**config.mk**
```make
export PLATFORM = ihp-sg13g2
export DESIGN_NAME = uart_tx_arbiter_flat
export DESIGN_NICKNAME = d
export VERILOG_FILES = /design/src/rtl/uart_pkg.sv /design/src/rtl/uart_tx_arbiter_if.sv /design/src/rtl/uart_tx_arbiter_rr_pick.sv /design/src/rtl/uart_tx_arbiter.sv /design/src/flat_wrapper.sv
export SDC_FILE = /design/constraint.sdc
export NUM_CORES = 1
export LEC_CHECK = 0
export ABC_AREA = 1
export BUFFER_PORTS_ARGS = -buffer_cell sg13g2_buf_4
export CORE_MARGIN = 17
export CORE_UTILIZATION = 55
export CTS_BUF_LIST = sg13g2_buf_16
export DETAILED_ROUTE_END_ITERATION = 10
export PLACE_DENSITY = 0.84
export SYNTH_ARGS = -nofsm -noshare
export SYNTH_HDL_FRONTEND = slang
export SYNTH_SLANG_ARGS = --single-unit
```
**constraint.sdc**
```tcl
create_clock -name s_tick -period 2.7 [get_ports s_tick]
set_clock_uncertainty 0.15 [all_clocks]
set_input_delay 0.54 -clock s_tick [delete_from_list [all_inputs] [get_ports s_tick]]
set_output_delay 0.54 -clock s_tick [all_outputs]
set_load 0.01 [all_outputs]
```
**src/rtl/uart_pkg.sv**
```systemverilog
// Shared definitions for the UART transmit-side blocks: data width,
// arbiter FSM state encoding and default timing parameters.
package uart_pkg;

   localparam int DATA_SIZE         = 8;
   localparam int CNT_W             = 16;
   localparam int DEF_STOP_TICKS    = 1;
   localparam int DEF_TIMEOUT_TICKS = 15;

   // 3-bit arbiter state encoding.
   typedef enum logic [2:0] {
      ST_ARB       = 3'd0,
      ST_LAUNCH    = 3'd1,
      ST_WAIT_BUSY = 3'd2,
      ST_WAIT_DONE = 3'd3,
      ST_ACK       = 3'd4,
      ST_GAP       = 3'd5,
      ST_RECOVER   = 3'd6
   } arb_state_t;

endpackage

```
**src/rtl/uart_tx_arbiter_if.sv**
```systemverilog
// Bundle of producer-side and uart_tx-side signals around the arbiter.
// The arbiter uses the slave view; the environment (producers plus the
// uart_tx hookup) uses the master view.
interface uart_tx_arbiter_if
   import uart_pkg::*;
#(
   parameter int N_REQ = 4
);
   localparam int GID_W = $clog2(N_REQ);

   logic [N_REQ-1:0]           req;
   logic [DATA_SIZE*N_REQ-1:0] req_data;
   logic [N_REQ-1:0]           ack;
   logic [DATA_SIZE-1:0]       uart_data;
   logic                       uart_start;
   logic                       uart_done;
   logic                       uart_reset;
   logic                       busy;
   logic [GID_W-1:0]           grant_id;
   logic                       err_timeout;

   modport slave (
      input  req, req_data, uart_done,
      output ack, uart_data, uart_start, uart_reset, busy, grant_id, err_timeout
   );

   modport master (
      output req, req_data, uart_done,
      input  ack, uart_data, uart_start, uart_reset, busy, grant_id, err_timeout
   );

endinterface

```
**src/rtl/uart_tx_arbiter_rr_pick.sv**
```systemverilog
// Combinational round-robin picker: the first set request bit scanning
// upward from the slot after i_last, wrapping modulo N. The slot i_last
// itself has the lowest priority, which is what gives fairness.
module rr_pick #(
   parameter int N = 4,
   parameter int W = $clog2(N)
) (
   input  logic [N-1:0] i_req,
   input  logic [W-1:0] i_last,
   output logic [W-1:0] o_idx,
   output logic         o_valid
);

   logic [W-1:0] w_idx;
   logic [W-1:0] w_cand;

   // Walk from the farthest candidate to the nearest so the nearest set bit wins.
   always_comb begin
      w_idx  = i_last;
      w_cand = i_last;
      for (int k = N; k >= 1; k--) begin
         w_cand = W'((int'(i_last) + k) % N);
         w_idx  = i_req[w_cand] ? w_cand : w_idx;
      end
   end

   assign o_idx   = w_idx;
   assign o_valid = |i_req;

endmodule

```
**src/rtl/uart_tx_arbiter.sv**
```systemverilog
// Round-robin scheduler sharing one uart_tx among N_REQ byte producers.
// Latches the winner's byte, pulses uart_start, follows uart_tx's tx_done
// through accept (low) and completion (high), acknowledges the requester
// and enforces an idle gap. A watchdog resets a stuck transmitter and
// drops the byte, flagging a sticky error.
module uart_tx_arbiter
   import uart_pkg::*;
#(
   parameter int N_REQ         = 4,
   parameter int STOP_TICKS    = DEF_STOP_TICKS,
   parameter int TIMEOUT_TICKS = DEF_TIMEOUT_TICKS
) (
   input  logic               s_tick,
   input  logic               reset,
   uart_tx_arbiter_if.slave   bus
);

   localparam int GID_W = $clog2(N_REQ);
   localparam logic [CNT_W-1:0] WDOG_LAST = CNT_W'(TIMEOUT_TICKS - 32'sd1);
   localparam logic [CNT_W-1:0] GAP_LAST  = CNT_W'(STOP_TICKS - 32'sd1);

   arb_state_t           r_state;
   logic [N_REQ-1:0]     r_ack;
   logic [DATA_SIZE-1:0] r_uart_data;
   logic                 r_uart_start;
   logic                 r_uart_reset;
   logic                 r_busy;
   logic [GID_W-1:0]     r_grant_id;
   logic                 r_err_timeout;
   logic [CNT_W-1:0]     r_wdog;
   logic [CNT_W-1:0]     r_gap;

   logic [GID_W-1:0]     w_win_id;
   logic                 w_win_valid;
   logic [DATA_SIZE-1:0] w_win_data;
   logic [N_REQ-1:0]     w_grant_onehot;
   logic                 w_wdog_last;
   logic                 w_gap_last;

   rr_pick #(
      .N (N_REQ),
      .W (GID_W)
   ) u_rr_pick (
      .i_req   (bus.req),
      .i_last  (r_grant_id),
      .o_idx   (w_win_id),
      .o_valid (w_win_valid)
   );

   assign w_win_data     = bus.req_data[DATA_SIZE*int'(w_win_id) +: DATA_SIZE];
   assign w_grant_onehot = {{(N_REQ-1){1'b0}}, 1'b1} << r_grant_id;
   assign w_wdog_last    = (r_wdog >= WDOG_LAST);
   assign w_gap_last     = (r_gap >= GAP_LAST);

   // Arbiter FSM: every output is a register updated on the transition into its state.
   always_ff @(posedge s_tick or negedge reset) begin
      if (!reset) begin
         r_state       <= ST_ARB;
         r_ack         <= '0;
         r_uart_data   <= '0;
         r_uart_start  <= 1'b0;
         r_uart_reset  <= 1'b0;
         r_busy        <= 1'b0;
         r_grant_id    <= GID_W'(N_REQ - 32'sd1);
         r_err_timeout <= 1'b0;
         r_wdog        <= '0;
         r_gap         <= '0;
      end else begin
         case (r_state)
            ST_ARB: begin
               if (w_win_valid) begin
                  r_grant_id   <= w_win_id;
                  r_uart_data  <= w_win_data;
                  r_uart_start <= 1'b1;
                  r_busy       <= 1'b1;
                  r_state      <= ST_LAUNCH;
               end else begin
                  r_state      <= ST_ARB;
               end
            end

            ST_LAUNCH: begin
               r_uart_start <= 1'b0;
               r_wdog       <= '0;
               r_state      <= ST_WAIT_BUSY;
            end

            // tx_done falling is uart_tx's confirmation that it took the frame.
            ST_WAIT_BUSY: begin
               if (!bus.uart_done) begin
                  r_wdog  <= r_wdog + CNT_W'(1);
                  r_state <= ST_WAIT_DONE;
               end else if (w_wdog_last) begin
                  r_ack         <= w_grant_onehot;
                  r_uart_reset  <= 1'b1;
                  r_err_timeout <= 1'b1;
                  r_state       <= ST_RECOVER;
               end else begin
                  r_wdog  <= r_wdog + CNT_W'(1);
               end
            end

            // Normal completion takes priority over a watchdog expiring on the same tick.
            ST_WAIT_DONE: begin
               if (bus.uart_done) begin
                  r_ack   <= w_grant_onehot;
                  r_state <= ST_ACK;
               end else if (w_wdog_last) begin
                  r_ack         <= w_grant_onehot;
                  r_uart_reset  <= 1'b1;
                  r_err_timeout <= 1'b1;
                  r_state       <= ST_RECOVER;
               end else begin
                  r_wdog  <= r_wdog + CNT_W'(1);
               end
            end

            // ACK and RECOVER both last one tick and then enter the idle gap.
            ST_ACK, ST_RECOVER: begin
               r_ack        <= '0;
               r_uart_reset <= 1'b0;
               r_gap        <= '0;
               if (STOP_TICKS == 0) begin
                  r_busy  <= 1'b0;
                  r_state <= ST_ARB;
               end else begin
                  r_state <= ST_GAP;
               end
            end

            ST_GAP: begin
               if (w_gap_last) begin
                  r_busy  <= 1'b0;
                  r_state <= ST_ARB;
               end else begin
                  r_gap   <= r_gap + CNT_W'(1);
               end
            end

            default: begin
               r_ack        <= '0;
               r_uart_start <= 1'b0;
               r_uart_reset <= 1'b0;
               r_busy       <= 1'b0;
               r_state      <= ST_ARB;
            end
         endcase
      end
   end

   assign bus.ack         = r_ack;
   assign bus.uart_data   = r_uart_data;
   assign bus.uart_start  = r_uart_start;
   assign bus.uart_reset  = r_uart_reset;
   assign bus.busy        = r_busy;
   assign bus.grant_id    = r_grant_id;
   assign bus.err_timeout = r_err_timeout;

endmodule

```
**src/flat_wrapper.sv**
```systemverilog
// flat-port wrapper written by rule: the top's interface ports become plain ports
module uart_tx_arbiter_flat import uart_pkg::*;
#(
   parameter int N_REQ         = 4,
   parameter int STOP_TICKS    = DEF_STOP_TICKS,
   parameter int TIMEOUT_TICKS = DEF_TIMEOUT_TICKS
)
  (s_tick, reset, bus_req, bus_req_data, bus_uart_done, bus_ack, bus_uart_data, bus_uart_start, bus_uart_reset, bus_busy, bus_grant_id, bus_err_timeout);
  uart_tx_arbiter_if #(.N_REQ(N_REQ)) bus_i ();
  input  logic s_tick;
  input  logic reset;
  input wire logic [$bits(bus_i.req)-1:0] bus_req;
  input wire logic [$bits(bus_i.req_data)-1:0] bus_req_data;
  input wire logic [$bits(bus_i.uart_done)-1:0] bus_uart_done;
  output wire logic [$bits(bus_i.ack)-1:0] bus_ack;
  output wire logic [$bits(bus_i.uart_data)-1:0] bus_uart_data;
  output wire logic [$bits(bus_i.uart_start)-1:0] bus_uart_start;
  output wire logic [$bits(bus_i.uart_reset)-1:0] bus_uart_reset;
  output wire logic [$bits(bus_i.busy)-1:0] bus_busy;
  output wire logic [$bits(bus_i.grant_id)-1:0] bus_grant_id;
  output wire logic [$bits(bus_i.err_timeout)-1:0] bus_err_timeout;
  assign bus_i.req = bus_req;
  assign bus_i.req_data = bus_req_data;
  assign bus_i.uart_done = bus_uart_done;
  assign bus_ack = bus_i.ack;
  assign bus_uart_data = bus_i.uart_data;
  assign bus_uart_start = bus_i.uart_start;
  assign bus_uart_reset = bus_i.uart_reset;
  assign bus_busy = bus_i.busy;
  assign bus_grant_id = bus_i.grant_id;
  assign bus_err_timeout = bus_i.err_timeout;
  uart_tx_arbiter #(.N_REQ(N_REQ), .STOP_TICKS(STOP_TICKS), .TIMEOUT_TICKS(TIMEOUT_TICKS)) u_core (.s_tick(s_tick), .reset(reset), .bus(bus_i));
endmodule
```
==> impl_summary.txt, run 1 <==
----------------------------------------------------
[Run status]
  Result of the run ... finished clean

[Clock network]
  TritonCTS clock tree ... built
  TritonCTS Buffers ... 9
  Buffers from clock root to sink, at most ... 2
  Number of gates given a new drive strength after cts ... 0
  Post CTS Setup Buffer Count ... 0
  Buffer type at the clock tree root ... buf_16
  Latest clock arrival within the worst-skew pair ... 160 ps
  Clock sink count ... 37
  Number of H-tree branching levels ... 3
  Clock Pin Slew Worst Setup and Hold Paths ... 20 ps
  Post-cts hold buffer count ... 0

[Routing]
  DR iter-0 viols ... 89
  Vias per std cell ... 5.845
  Total via count in the routed design ... 2227
  Number of detailed-routing iterations run before antenna repair ... 4
  Final routed wirelength across all metal layers ... 8.373 mm
  Total DRC errors in the routed layout ... 0
  Post-route ant nets ... 0
  Average wire per standard cell ... 21.98 um

[Hold path]
  Tightest Hold Check Type ... reg -> reg
  Endpoint of the worst hold path ... u_core.bus.err_timeout$_DFFE_PN0P_
  Hold path startpoint ... u_core.bus.err_timeout$_DFFE_PN0P_
  Number of stages on the worst hold path ... 1

[Timing]
  Final slew viol count ... 0
  Relative slew slack ... 87.63%
  Min Tclk post-route ... 2074 ps
  RSZ-0062 raised after global routing ... no
  Final setup violation count ... 0
  Fin crit share ... 76.82%
  Worst path setup slack after routing ... 626.0 ps
  Final total negative setup slack ... 0 ps
  Max Fclk ... 482.2 MHz
  Least-Margin Pin Slew ... 310.2 ps
  Number of max-fanout violations in the final report ... 0
  Final hold viol count ... 0

[Power and ir drop]
  Reported leakage power ... 157.7 nW
  Power Dens Cells ... 515.6 nW/um2
  Worst-case vdd ir drop ... 0.004565 V

[Critical path]
  Worst flop-to-flop path startpoint ... u_core.bus.grant_id[0]$_DFFE_PN1P_
  CP Data Required Time ... 2590 ps
  Data arrival time at the worst-slack endpoint ... 1960 ps
  CP Capture Type ... register
  Highest net fanout along the worst path ... 8
  Reg-to-reg endpoint ... u_core.bus.uart_data[3]$_DFFE_PN0P_
  Type of the worst setup path ... reg -> reg
  Setup slack of the most critical reg-to-reg path ... 630 ps
  Number of cell instances on the worst register-to-register path ... 14
  Sort of element at the start of the critical path ... register

[Synthesis]
  Sequential-to-total area share from yosys stat ... 42.95%
  Number of warnings reported in the yosys synthesis log ... 1
  Gate count of the mapped netlist ... 307
  Leading register cell type out of synthesis ... dfrbpq_1
  Cell variety after synth ... 29
  Flops & latches, synth ... 37
  Summed instance area of the synthesized netlist ... 4220 um2
  Syn nets ... 346
  Most area-consuming cells after synthesis ... dfrbpq_1 43%, nand3_1 8.2%, nand2_1 7.4%
  Post-Synthesis Mean Instance Area ... 13.75 um2
  Area share of the leading cell type in the synthesized netlist ... 42.95%
  Library cell occupying the most area in the post-synthesis netlist ... dfrbpq_1

[Cells and area]
  Antenna Diode Count ... 0
  Filler cell count in the final layout ... 314
  Share of final-layout standard cells stronger than drive strength 1 ... 27.03%
  Final standard cell utilization of the core ... 75.06%
  Flip-flop and latch area ... 1813 um2
  Area of combinational cells with multiple inputs ... 2043 um2
  Layout Area Growth over Synthesis ... 28.50%
  Final net count ... 419

[Global routing]
  Vias in the first global route ... 2182
  Total congestion overflow ... 0
  Gr usage total ... 8.104%
  Largest net degree at the start of global routing ... 9
  First-pass GRT wire length ... 13.38 mm
  Antenna violations before repair ... 0

[Floorplan]
  Core footprint ... 7225 um2
  Starting Density ... 58.41%
  Width of the die ... 121.6 um
  Area enclosed by the die boundary ... 14790 um2
  Tap cells ... 0
  Row count ... 22
  Chip Height ... 121.6 um
  Number of top-level pins ... 57

[Job]
  Max-cap violations ... 0

[Placed design]
  Half-perimeter wire length after detailed placement ... 6.716 mm
  Weighted congestion reported at the end of routability-driven placement ... 0.5595
  Port bufs ... 56
  Post-place setup slack ... 561.9 ps

----------------------------------------------------
==> flip-flops by register name, indices dropped and copies added (netlist names) <==
register and flops:
u_core.bus.uart_reset 1, u_core.bus.busy 1, u_core.r_state 3, u_core.r_wdog 16
u_core.bus.uart_data 8, u_core.bus.err_timeout 1, u_core.bus.grant_id 2, u_core.bus.uart_start 1
u_core.bus.ack 4
==> how the worst max path moves through the flow <==
stage | startpoint | slack [ps] | cells after the start | endpoint
global placement | bus_req[2] | 670 | 13 | u_core.bus.uart_data[3]$_DFFE_PN0P_
detailed placement | bus_req[1] | 560 | 12 | u_core.bus.uart_data[3]$_DFFE_PN0P_
floorplan | bus_req[2] | 1080 | 12 | u_core.bus.uart_data[3]$_DFFE_PN0P_
global route | u_core.bus.grant_id[0]$_DFFE_PN1P_ | 480 | 14 | u_core.bus.uart_data[3]$_DFFE_PN0P_
CTS | u_core.bus.grant_id[0]$_DFFE_PN1P_ | 660 | 14 | u_core.bus.uart_data[3]$_DFFE_PN0P_
finish | u_core.bus.grant_id[0]$_DFFE_PN1P_ | 630 | 14 | u_core.bus.uart_data[3]$_DFFE_PN0P_
==> critical path, cell delays in order, from the launching register on <==
cell	delay (ps)
dfrbpq_1	220
buf_1	200
inv_1	140
nand3_1	60
nand2_1	80
nor2_1	90
nand2_1	80
nand2_1	40
nand2_1	140
nand2_2	130
buf_1	170
buf_1	230
nand2b_1	100
nand3_1	60
nand3_1	70
==> layer usage <==
layer   wire (um)  GRT usage, %  vias up  share of wire (%)
Metal5          0             0        -                  0
Metal3       3541         12.17       65                 42
Metal4        286             0        0                3.4
Metal1          -             -     1174                  -
Metal2       4546         21.32      988                 54
==> Yosys cell counts, types with 2 or more instances <==
cell type	instances
a21oi_1	22
nand4_1	3
nand2_2	4
buf_8	2
nand2b_1	10
inv_2	3
o21ai_1	11
nor2_2	8
nand3b_1	2
nor2_1	32
a22oi_1	2
nand3_1	38
inv_1	40
nor2b_1	4
dfrbpq_1	37
nor3_1	16
nand2_1	43
nand2b_2	19
==> report_power, final <==
group	total, mW	switching [mW]	internal, mW
Clock	0.666	0.180	0.486
Combinational	1.07	0.650	0.417
Sequential	1.06	0.0856	0.978
==> kinds of logic (layout without fill, tap and decap cells) <==
group,after synthesis,count (layout),share of synthesized area (%)
compound gates,38,38,8.597
xor+xnor,1,1,0.3439
buf+inv,49,123,8.642
flops,37,37,42.95
simple gates,182,182,39.47
==> per-stage QoR <==
step / cell area (um2) / power (mW) / cells / hold WS [ps]
floorplan: 4220 / 1.842 / 307 / 121.2
global route: 5423 / 2.966 / 381 / 146.2
detailed placement: 4999 / 2.123 / 369 / 130.8
CTS: 5423 / 2.804 / 381 / 135.6
global placement: 4999 / 2.081 / 369 / 124.7
finish: 5423 / 2.796 / 381 / 134.8
==> layout by cell type (no fill, tap or decap), drive strengths merged, types with 11 or more instances in the layout <==
cell	synthesis	routed
nand2b	29	29
buf	5	76
dfrbpq	37	37
nor2	40	40
nor3	17	17
inv	44	47
nand2	47	47
nand3	38	38
a21oi	23	23
o21ai	11	11
==> cell type report <==
type,instances,area share [%]
Clock inverter,3,0.3011
Sequential cell,37,33.42
Timing Repair Buffer,67,16.46
Inverter,44,4.617
Multi-Input combinational cell,221,37.67
Clock buffer,9,7.528
(Power assumes the default switching activity.)
==> run 2: changes to the inputs <==
Settings changed: CORE_UTILIZATION 55 to 50, PLACE_DENSITY 0.84 to 0.81.
Clock period 2.7 ns to 1.8 ns, I/O delays scaled along.
==> run 2 against run 1 <==
Net effect: die area grew 7.2%; critical path depth unchanged; non-clock buffer count is 10 higher; global-route usage is 0.43 points lower; clock power up 50%; utilization decreased by 5.6 points; largest cell class unchanged; sequential share of layout area is 0.51 points lower; routed wire length shrank 0.92%; worst hold slack improved by 3.6 ps; maximum frequency grew 28%; combinational power up 55%.
==> impl_summary.txt, run 2 (synthesis results as in run 1) <==
----------------------------------------------------
[Run status]
  Result of the run ... finished clean (unchanged)

[Timing]
  Min Tclk post-route ... 1617 ps (was 2074 ps)
  Final hold viol count ... 0 (unchanged)
  Least-Margin Pin Slew ... 275.6 ps (was 310.2 ps)
  Number of max-fanout violations in the final report ... 0 (unchanged)
  Worst path setup slack after routing ... 183.1 ps (was 626.0 ps)
  RSZ-0062 raised after global routing ... no (unchanged)
  Final total negative setup slack ... 0 ps (unchanged)
  Final setup violation count ... 0 (unchanged)
  Relative slew slack ... 89.01% (was 87.63%)
  Worst hold margin ... 138.4 ps (was 134.8 ps)
  Final slew viol count ... 0 (unchanged)
  Max Fclk ... 618.5 MHz (was 482.2 MHz)
  Fin crit share ... 89.83% (was 76.82%)

[Cells and area]
  Most frequent standard cell in the layout excluding fill and tap cells ... buf_4 (unchanged)
  Leading cell types in the layout, fill and taps excluded ... 56 x buf_4, 43 x inv_1, 43 x nand2_1 (unchanged)
  Final standard cell utilization of the core ... 69.45% (was 75.06%)
  Register with the highest flop count ... u_core.r_wdog (unchanged)
  Filler cell count in the final layout ... 378 (was 314)
  Area of combinational cells with multiple inputs ... 2047 um2 (was 2043 um2)
  Share of final-layout standard cells stronger than drive strength 1 ... 27.62% (was 27.03%)
  Layout Area Growth over Synthesis ... 30.48% (was 28.50%)
  Antenna Diode Count ... 0 (unchanged)
  Flip-flop and latch area ... 1813 um2 (unchanged)
  Flip-flop count of the largest register, all copies and words added ... 16 (unchanged)
  Final net count ... 429 (was 419)

[Routing]
  Vias per std cell ... 5.678 (was 5.845)
  DR iter-0 viols ... 98 (was 89)
  Number of detailed-routing iterations run before antenna repair ... 4 (unchanged)
  Total Metal4 wirelength after detailed routing ... 195 um (was 286 um)
  Total via count in the routed design ... 2220 (was 2227)
  Routed Metal2 length ... 4.517 mm (was 4.546 mm)
  Average wire per standard cell ... 21.22 um (was 21.98 um)
  Final routed wirelength across all metal layers ... 8.296 mm (was 8.373 mm)
  Metal3 WL ... 3.582 mm (was 3.541 mm)
  Post-route ant nets ... 0 (unchanged)
  Total DRC errors in the routed layout ... 0 (unchanged)

[Placed design]
  Weighted congestion reported at the end of routability-driven placement ... 0.5746 (was 0.5595)
  Port bufs ... 56 (unchanged)
  Post-place setup slack ... 99.11 ps (was 561.9 ps)
  Half-perimeter wire length after detailed placement ... 6.765 mm (was 6.716 mm)

[Power and ir drop]
  Post-route total power ... 4.253 mW (was 2.796 mW)
  Power Dens Cells ... 772.4 nW/um2 (was 515.6 nW/um2)
  Reported leakage power ... 196.3 nW (was 157.7 nW)
  Worst-case vdd ir drop ... 0.006799 V (was 0.004565 V)

[Floorplan]
  Row count ... 23 (was 22)
  Tap cells ... 0 (unchanged)
  Starting Density ... 53.23% (was 58.41%)
  Area enclosed by the die boundary ... 15840 um2 (was 14790 um2)
  Width of the die ... 125.9 um (was 121.6 um)
  Chip Height ... 125.9 um (was 121.6 um)
  Core footprint ... 7929 um2 (was 7225 um2)
  Number of top-level pins ... 57 (unchanged)

[Global routing]
  Vias in the first global route ... 2330 (was 2182)
  First-pass GRT wire length ... 13.95 mm (was 13.38 mm)
  Total congestion overflow ... 0 (unchanged)
  Largest net degree at the start of global routing ... 9 (unchanged)
  Antenna violations before repair ... 0 (unchanged)
  Gr usage total ... 7.674% (was 8.104%)

[Hold path]
  Tightest Hold Check Type ... reg -> reg (unchanged)

[Critical path]
  CP Data Required Time ... 1690 ps (was 2590 ps)
  Highest net fanout along the worst path ... 8 (unchanged)
  CP Capture Type ... register (unchanged)
  Type of the worst setup path ... reg -> reg (unchanged)
  Setup slack of the most critical reg-to-reg path ... 180 ps (was 630 ps)
  Data arrival time at the worst-slack endpoint ... 1500 ps (was 1960 ps)
  Sort of element at the start of the critical path ... register (unchanged)

[Clock network]
  Latest clock arrival within the worst-skew pair ... 160 ps (about the same)
  Buffer type at the clock tree root ... buf_16 (unchanged)
  TritonCTS Buffers ... 9 (unchanged)
  Clock Pin Slew Worst Setup and Hold Paths ... 20 ps (about the same)
  TritonCTS clock tree ... built (unchanged)
  Post-cts hold buffer count ... 0 (unchanged)
  Buffers from clock root to sink, at most ... 2 (unchanged)
  Number of H-tree branching levels ... 3 (unchanged)
  Clock sink count ... 37 (unchanged)

[Job]
  Max-cap violations ... 0 (unchanged)

----------------------------------------------------
[run 2: cell count changes in the layout (fill, tap and decap cells not counted), sizes merged]
cell and delta:
buf +10
[run 2: final timing paths]
kind / startpoint / end / depth (start not counted)
hold / removal: u_core.bus.ack[0]$_DFFE_PN0P_ / u_core.bus.ack[0]$_DFFE_PN0P_ / 2
hold reg to reg: u_core.bus.ack[0]$_DFFE_PN0P_ / u_core.bus.ack[0]$_DFFE_PN0P_ / 2
min in group asynchronous: reset / u_core.r_wdog[10]$_DFFE_PN0P_ / 1
setup reg to reg: u_core.bus.grant_id[0]$_DFFE_PN1P_ / u_core.bus.uart_data[7]$_DFFE_PN0P_ / 14
max in group asynchronous: reset / u_core.bus.ack[3]$_DFFE_PN0P_ / 3
setup / recovery: u_core.bus.grant_id[0]$_DFFE_PN1P_ / u_core.bus.uart_data[7]$_DFFE_PN0P_ / 14
[run 2: power breakdown]
| part | switching (mW) | internal, mW | total, mW |
|---|---|---|---|
| logic | 0.983 | 0.676 | 1.66 |
| registers | 0.130 | 1.47 | 1.60 |
| clock network | 0.267 | 0.730 | 0.996 |
| total | 1.38 | 2.87 | 4.25 |
[run 2: repair_timing]
item | CTS | global route
resized for setup | 0 | 2
setup buffers | 0 | 1
setup endpoints to repair | 0 | 2
[run 2: worst max-delay path, cell delays in order (launching register included)]
cell,delay [ps]
dfrbpq_1,220
buf_2,130
inv_1,50
nand3_1,40
nand2_1,70
nor2_1,80
nand2_1,80
nand2_1,50
nand2_1,130
nand2_2,120
inv_4,50
buf_2,140
nand2b_2,50
nand3_1,90
nand3_1,50
[run 2: routing by layer]
metal,GRT usage [%],vias to the layer above,part of all wire [%]
Metal5,0,-,0
Metal2,20.11,986,54
Metal3,11.62,44,43
Metal4,0,0,2.4
Metal1,-,1190,-
[run 2: layout make-up]
class / instances / share of cell area [%]
clock inverters: 3 / 0.2965
repair buffers: 77 / 17.66
clock buffers: 9 / 7.414
multi-input cells: 221 / 37.17
flip-flops and latches: 37 / 32.92
inverters: 44 / 4.547
[run 2: per-stage QoR]
step,cell area [um2],cells
finish,5507,391
global route,5507,391
CTS,5494,390
detailed placement,5069,378
global placement,5069,378
floorplan,4220,307
==> run 3: changes to the inputs <==
Settings changed: REMOVE_ABC_BUFFERS set to 1.
==> run 3 against run 2 <==
Net effect: via count increased by 0.95%; power increased by 0.31%; clock power about the same; first-iteration DRC count increased by 22%; non-clock buffer count unchanged; sequential share of layout area decreased by 0.065 points; utilization increased by 0.14 points; flip-flop and latch count unchanged; global-route usage about the same; critical endpoint is now u_core.bus.uart_data[1]$_DFFE_PN0P_.
==> impl_summary.txt, run 3 (synthesis results as in run 1) <==
----------------------------------------------------
[Timing]
  Number of max-fanout violations in the final report ... 0 (unchanged)
  Fin crit share ... 92.31% (was 89.83%)
  RSZ-0062 raised after global routing ... no (unchanged)
  Worst path setup slack after routing ... 138.5 ps (was 183.1 ps)
  Least-Margin Pin Slew ... 266.6 ps (was 275.6 ps)
  Final setup violation count ... 0 (unchanged)
  Final hold viol count ... 0 (unchanged)
  Final slew viol count ... 0 (unchanged)
  Relative slew slack ... 89.37% (was 89.01%)
  Min Tclk post-route ... 1662 ps (was 1617 ps)
  Final total negative setup slack ... 0 ps (unchanged)
  Max Fclk ... 601.9 MHz (was 618.5 MHz)

[Power and ir drop]
  Post-route total power ... 4.266 mW (was 4.253 mW)
  Power Dens Cells ... 773.2 nW/um2 (was 772.4 nW/um2)
  Worst-case vdd ir drop ... 0.01196 V (was 0.006799 V)
  Reported leakage power ... 196.3 nW (about the same)

[Cells and area]
  Layout Area Growth over Synthesis ... 30.74% (was 30.48%)
  Flip-flop count of the largest register, all copies and words added ... 16 (unchanged)
  Share of final-layout standard cells stronger than drive strength 1 ... 27.62% (unchanged)
  Most frequent standard cell in the layout excluding fill and tap cells ... buf_4 (unchanged)
  Leading cell types in the layout, fill and taps excluded ... 58 x buf_4, 43 x inv_1, 43 x nand2_1 (was 56 x buf_4, 43 x inv_1, 43 x nand2_1)
  Count of placed standard cells in the final layout, fillers left out ... 391 (unchanged)
  Area of all placed cells without fillers ... 5518 um2 (was 5507 um2)
  Final net count ... 429 (unchanged)
  Antenna Diode Count ... 0 (unchanged)
  Register with the highest flop count ... u_core.r_wdog (unchanged)

[Floorplan]
  Area enclosed by the die boundary ... 15840 um2 (unchanged)
  Starting Density ... 53.23% (unchanged)
  Number of top-level pins ... 57 (unchanged)
  Row count ... 23 (unchanged)
  Width of the die ... 125.9 um (unchanged)
  Chip Height ... 125.9 um (unchanged)
  Core footprint ... 7929 um2 (unchanged)
  Tap cells ... 0 (unchanged)

[Clock network]
  Clock Pin Slew Worst Setup and Hold Paths ... 20 ps (about the same)
  Buffers from clock root to sink, at most ... 2 (unchanged)
  Latest clock arrival within the worst-skew pair ... 160 ps (about the same)
  Number of H-tree branching levels ... 3 (unchanged)
  Buffer type at the clock tree root ... buf_16 (unchanged)
  Post-cts hold buffer count ... 0 (unchanged)
  Clock sink count ... 37 (unchanged)
  TritonCTS Buffers ... 9 (unchanged)
  TritonCTS clock tree ... built (unchanged)

[Run status]
  Result of the run ... finished clean (unchanged)

[Placed design]
  Post-place setup slack ... 34.14 ps (was 99.11 ps)
  Cell Count Post-Placement ... 379 (was 378)
  Weighted congestion reported at the end of routability-driven placement ... 0.5589 (was 0.5746)
  Half-perimeter wire length after detailed placement ... 6.771 mm (was 6.765 mm)
  Port bufs ... 56 (unchanged)
  Instance area at placement ... 5088 um2 (was 5069 um2)

[Global routing]
  Antenna violations before repair ... 0 (unchanged)
  Vias in the first global route ... 2381 (was 2330)
  First-pass GRT wire length ... 13.89 mm (was 13.95 mm)
  Total congestion overflow ... 0 (unchanged)
  Largest net degree at the start of global routing ... 9 (unchanged)
  Gr usage total ... 7.707% (was 7.674%)

[Routing]
  Number of detailed-routing iterations run before antenna repair ... 4 (unchanged)
  Post-route ant nets ... 0 (unchanged)
  Total DRC errors in the routed layout ... 0 (unchanged)
  DR iter-0 viols ... 120 (was 98)
  Final routed wirelength across all metal layers ... 8.320 mm (was 8.296 mm)
  Average wire per standard cell ... 21.28 um (was 21.22 um)
  Total via count in the routed design ... 2241 (was 2220)
  Vias per std cell ... 5.731 (was 5.678)

[Critical path]
  CP Data Required Time ... 1690 ps (about the same)
  Sort of element at the start of the critical path ... register (unchanged)
  Type of the worst setup path ... reg -> reg (unchanged)
  Highest net fanout along the worst path ... 7 (was 8)
  Data arrival time at the worst-slack endpoint ... 1550 ps (was 1500 ps)
  CP Capture Type ... register (unchanged)

[Job]
  Max-cap violations ... 0 (unchanged)

[Hold path]
  Tightest Hold Check Type ... reg -> reg (unchanged)

----------------------------------------------------
-- run 3: layer usage --
| layer | wire [um] | vias up | track usage [%] |
|---|---|---|---|
| Metal4 | 301 | 0 | 0 |
| Metal3 | 3648 | 55 | 11.87 |
| Metal1 | - | 1190 | - |
| Metal2 | 4370 | 996 | 19.93 |
| Metal5 | 0 | - | 0 |
-- run 3: path summary, 6_finish.rpt --
check | from | cells after the start | slack [ps] | end
worst min register to register | u_core.bus.ack[1]$_DFFE_PN0P_ | 2 | 130 | u_core.bus.ack[1]$_DFFE_PN0P_
max in group asynchronous | reset | 2 | 950 | u_core.bus.err_timeout$_DFFE_PN0P_
worst max-delay path | u_core.bus.grant_id[0]$_DFFE_PN1P_ | 14 | 140 | u_core.bus.uart_data[1]$_DFFE_PN0P_
worst min-delay path | u_core.bus.ack[1]$_DFFE_PN0P_ | 2 | 130 | u_core.bus.ack[1]$_DFFE_PN0P_
min in group asynchronous | reset | 1 | 260 | u_core.r_wdog[8]$_DFFE_PN0P_
worst max register to register | u_core.bus.grant_id[0]$_DFFE_PN1P_ | 14 | 140 | u_core.bus.uart_data[1]$_DFFE_PN0P_
-- run 3: repair_timing --
action | 4_1_cts | 5_1_grt
gates resized for setup | 0 | 2
setup buffers | 0 | 0
endpoints found under the setup margin | 0 | 9
-- run 3: critical path, cell delays in order, from the launching register on --
cell and delay [ps]:
dfrbpq_1 260, buf_2 160, nand2_2 60, nor2b_2 100, nand2_1 40, nand2_1 70
nand2_1 50, nand2_1 130, nand2_2 80, buf_1 140, nand2b_1 90, nand3_1 50
nand2_1 60, nand2_1 40, nand2_1 50
-- run 3: where the power goes --
part           total (mW)  switching (mW)  internal, mW
sequential           1.60           0.137          1.47
combinational        1.67           0.976         0.692
clock               0.995           0.265         0.729
-- run 3: layout make-up --
class	instances	area (um2)
clock inverters	3	16.33
fillers	378	2411
flip-flops and latches	37	1813
multi-input cells	221	2047
repair buffers	77	983.4
inverters	44	250.4
clock buffers	9	408.2
-- run 3: through the flow --
stage	utilization (%)	hold slack (ps)
3_5_place_dp	64.16	127.4
2_1_floorplan	-	121.2
4_1_cts	69.52	135.2
3_3_place_gp	64.16	126.0
5_1_grt	69.59	153.8
6_report	69.59	132.8
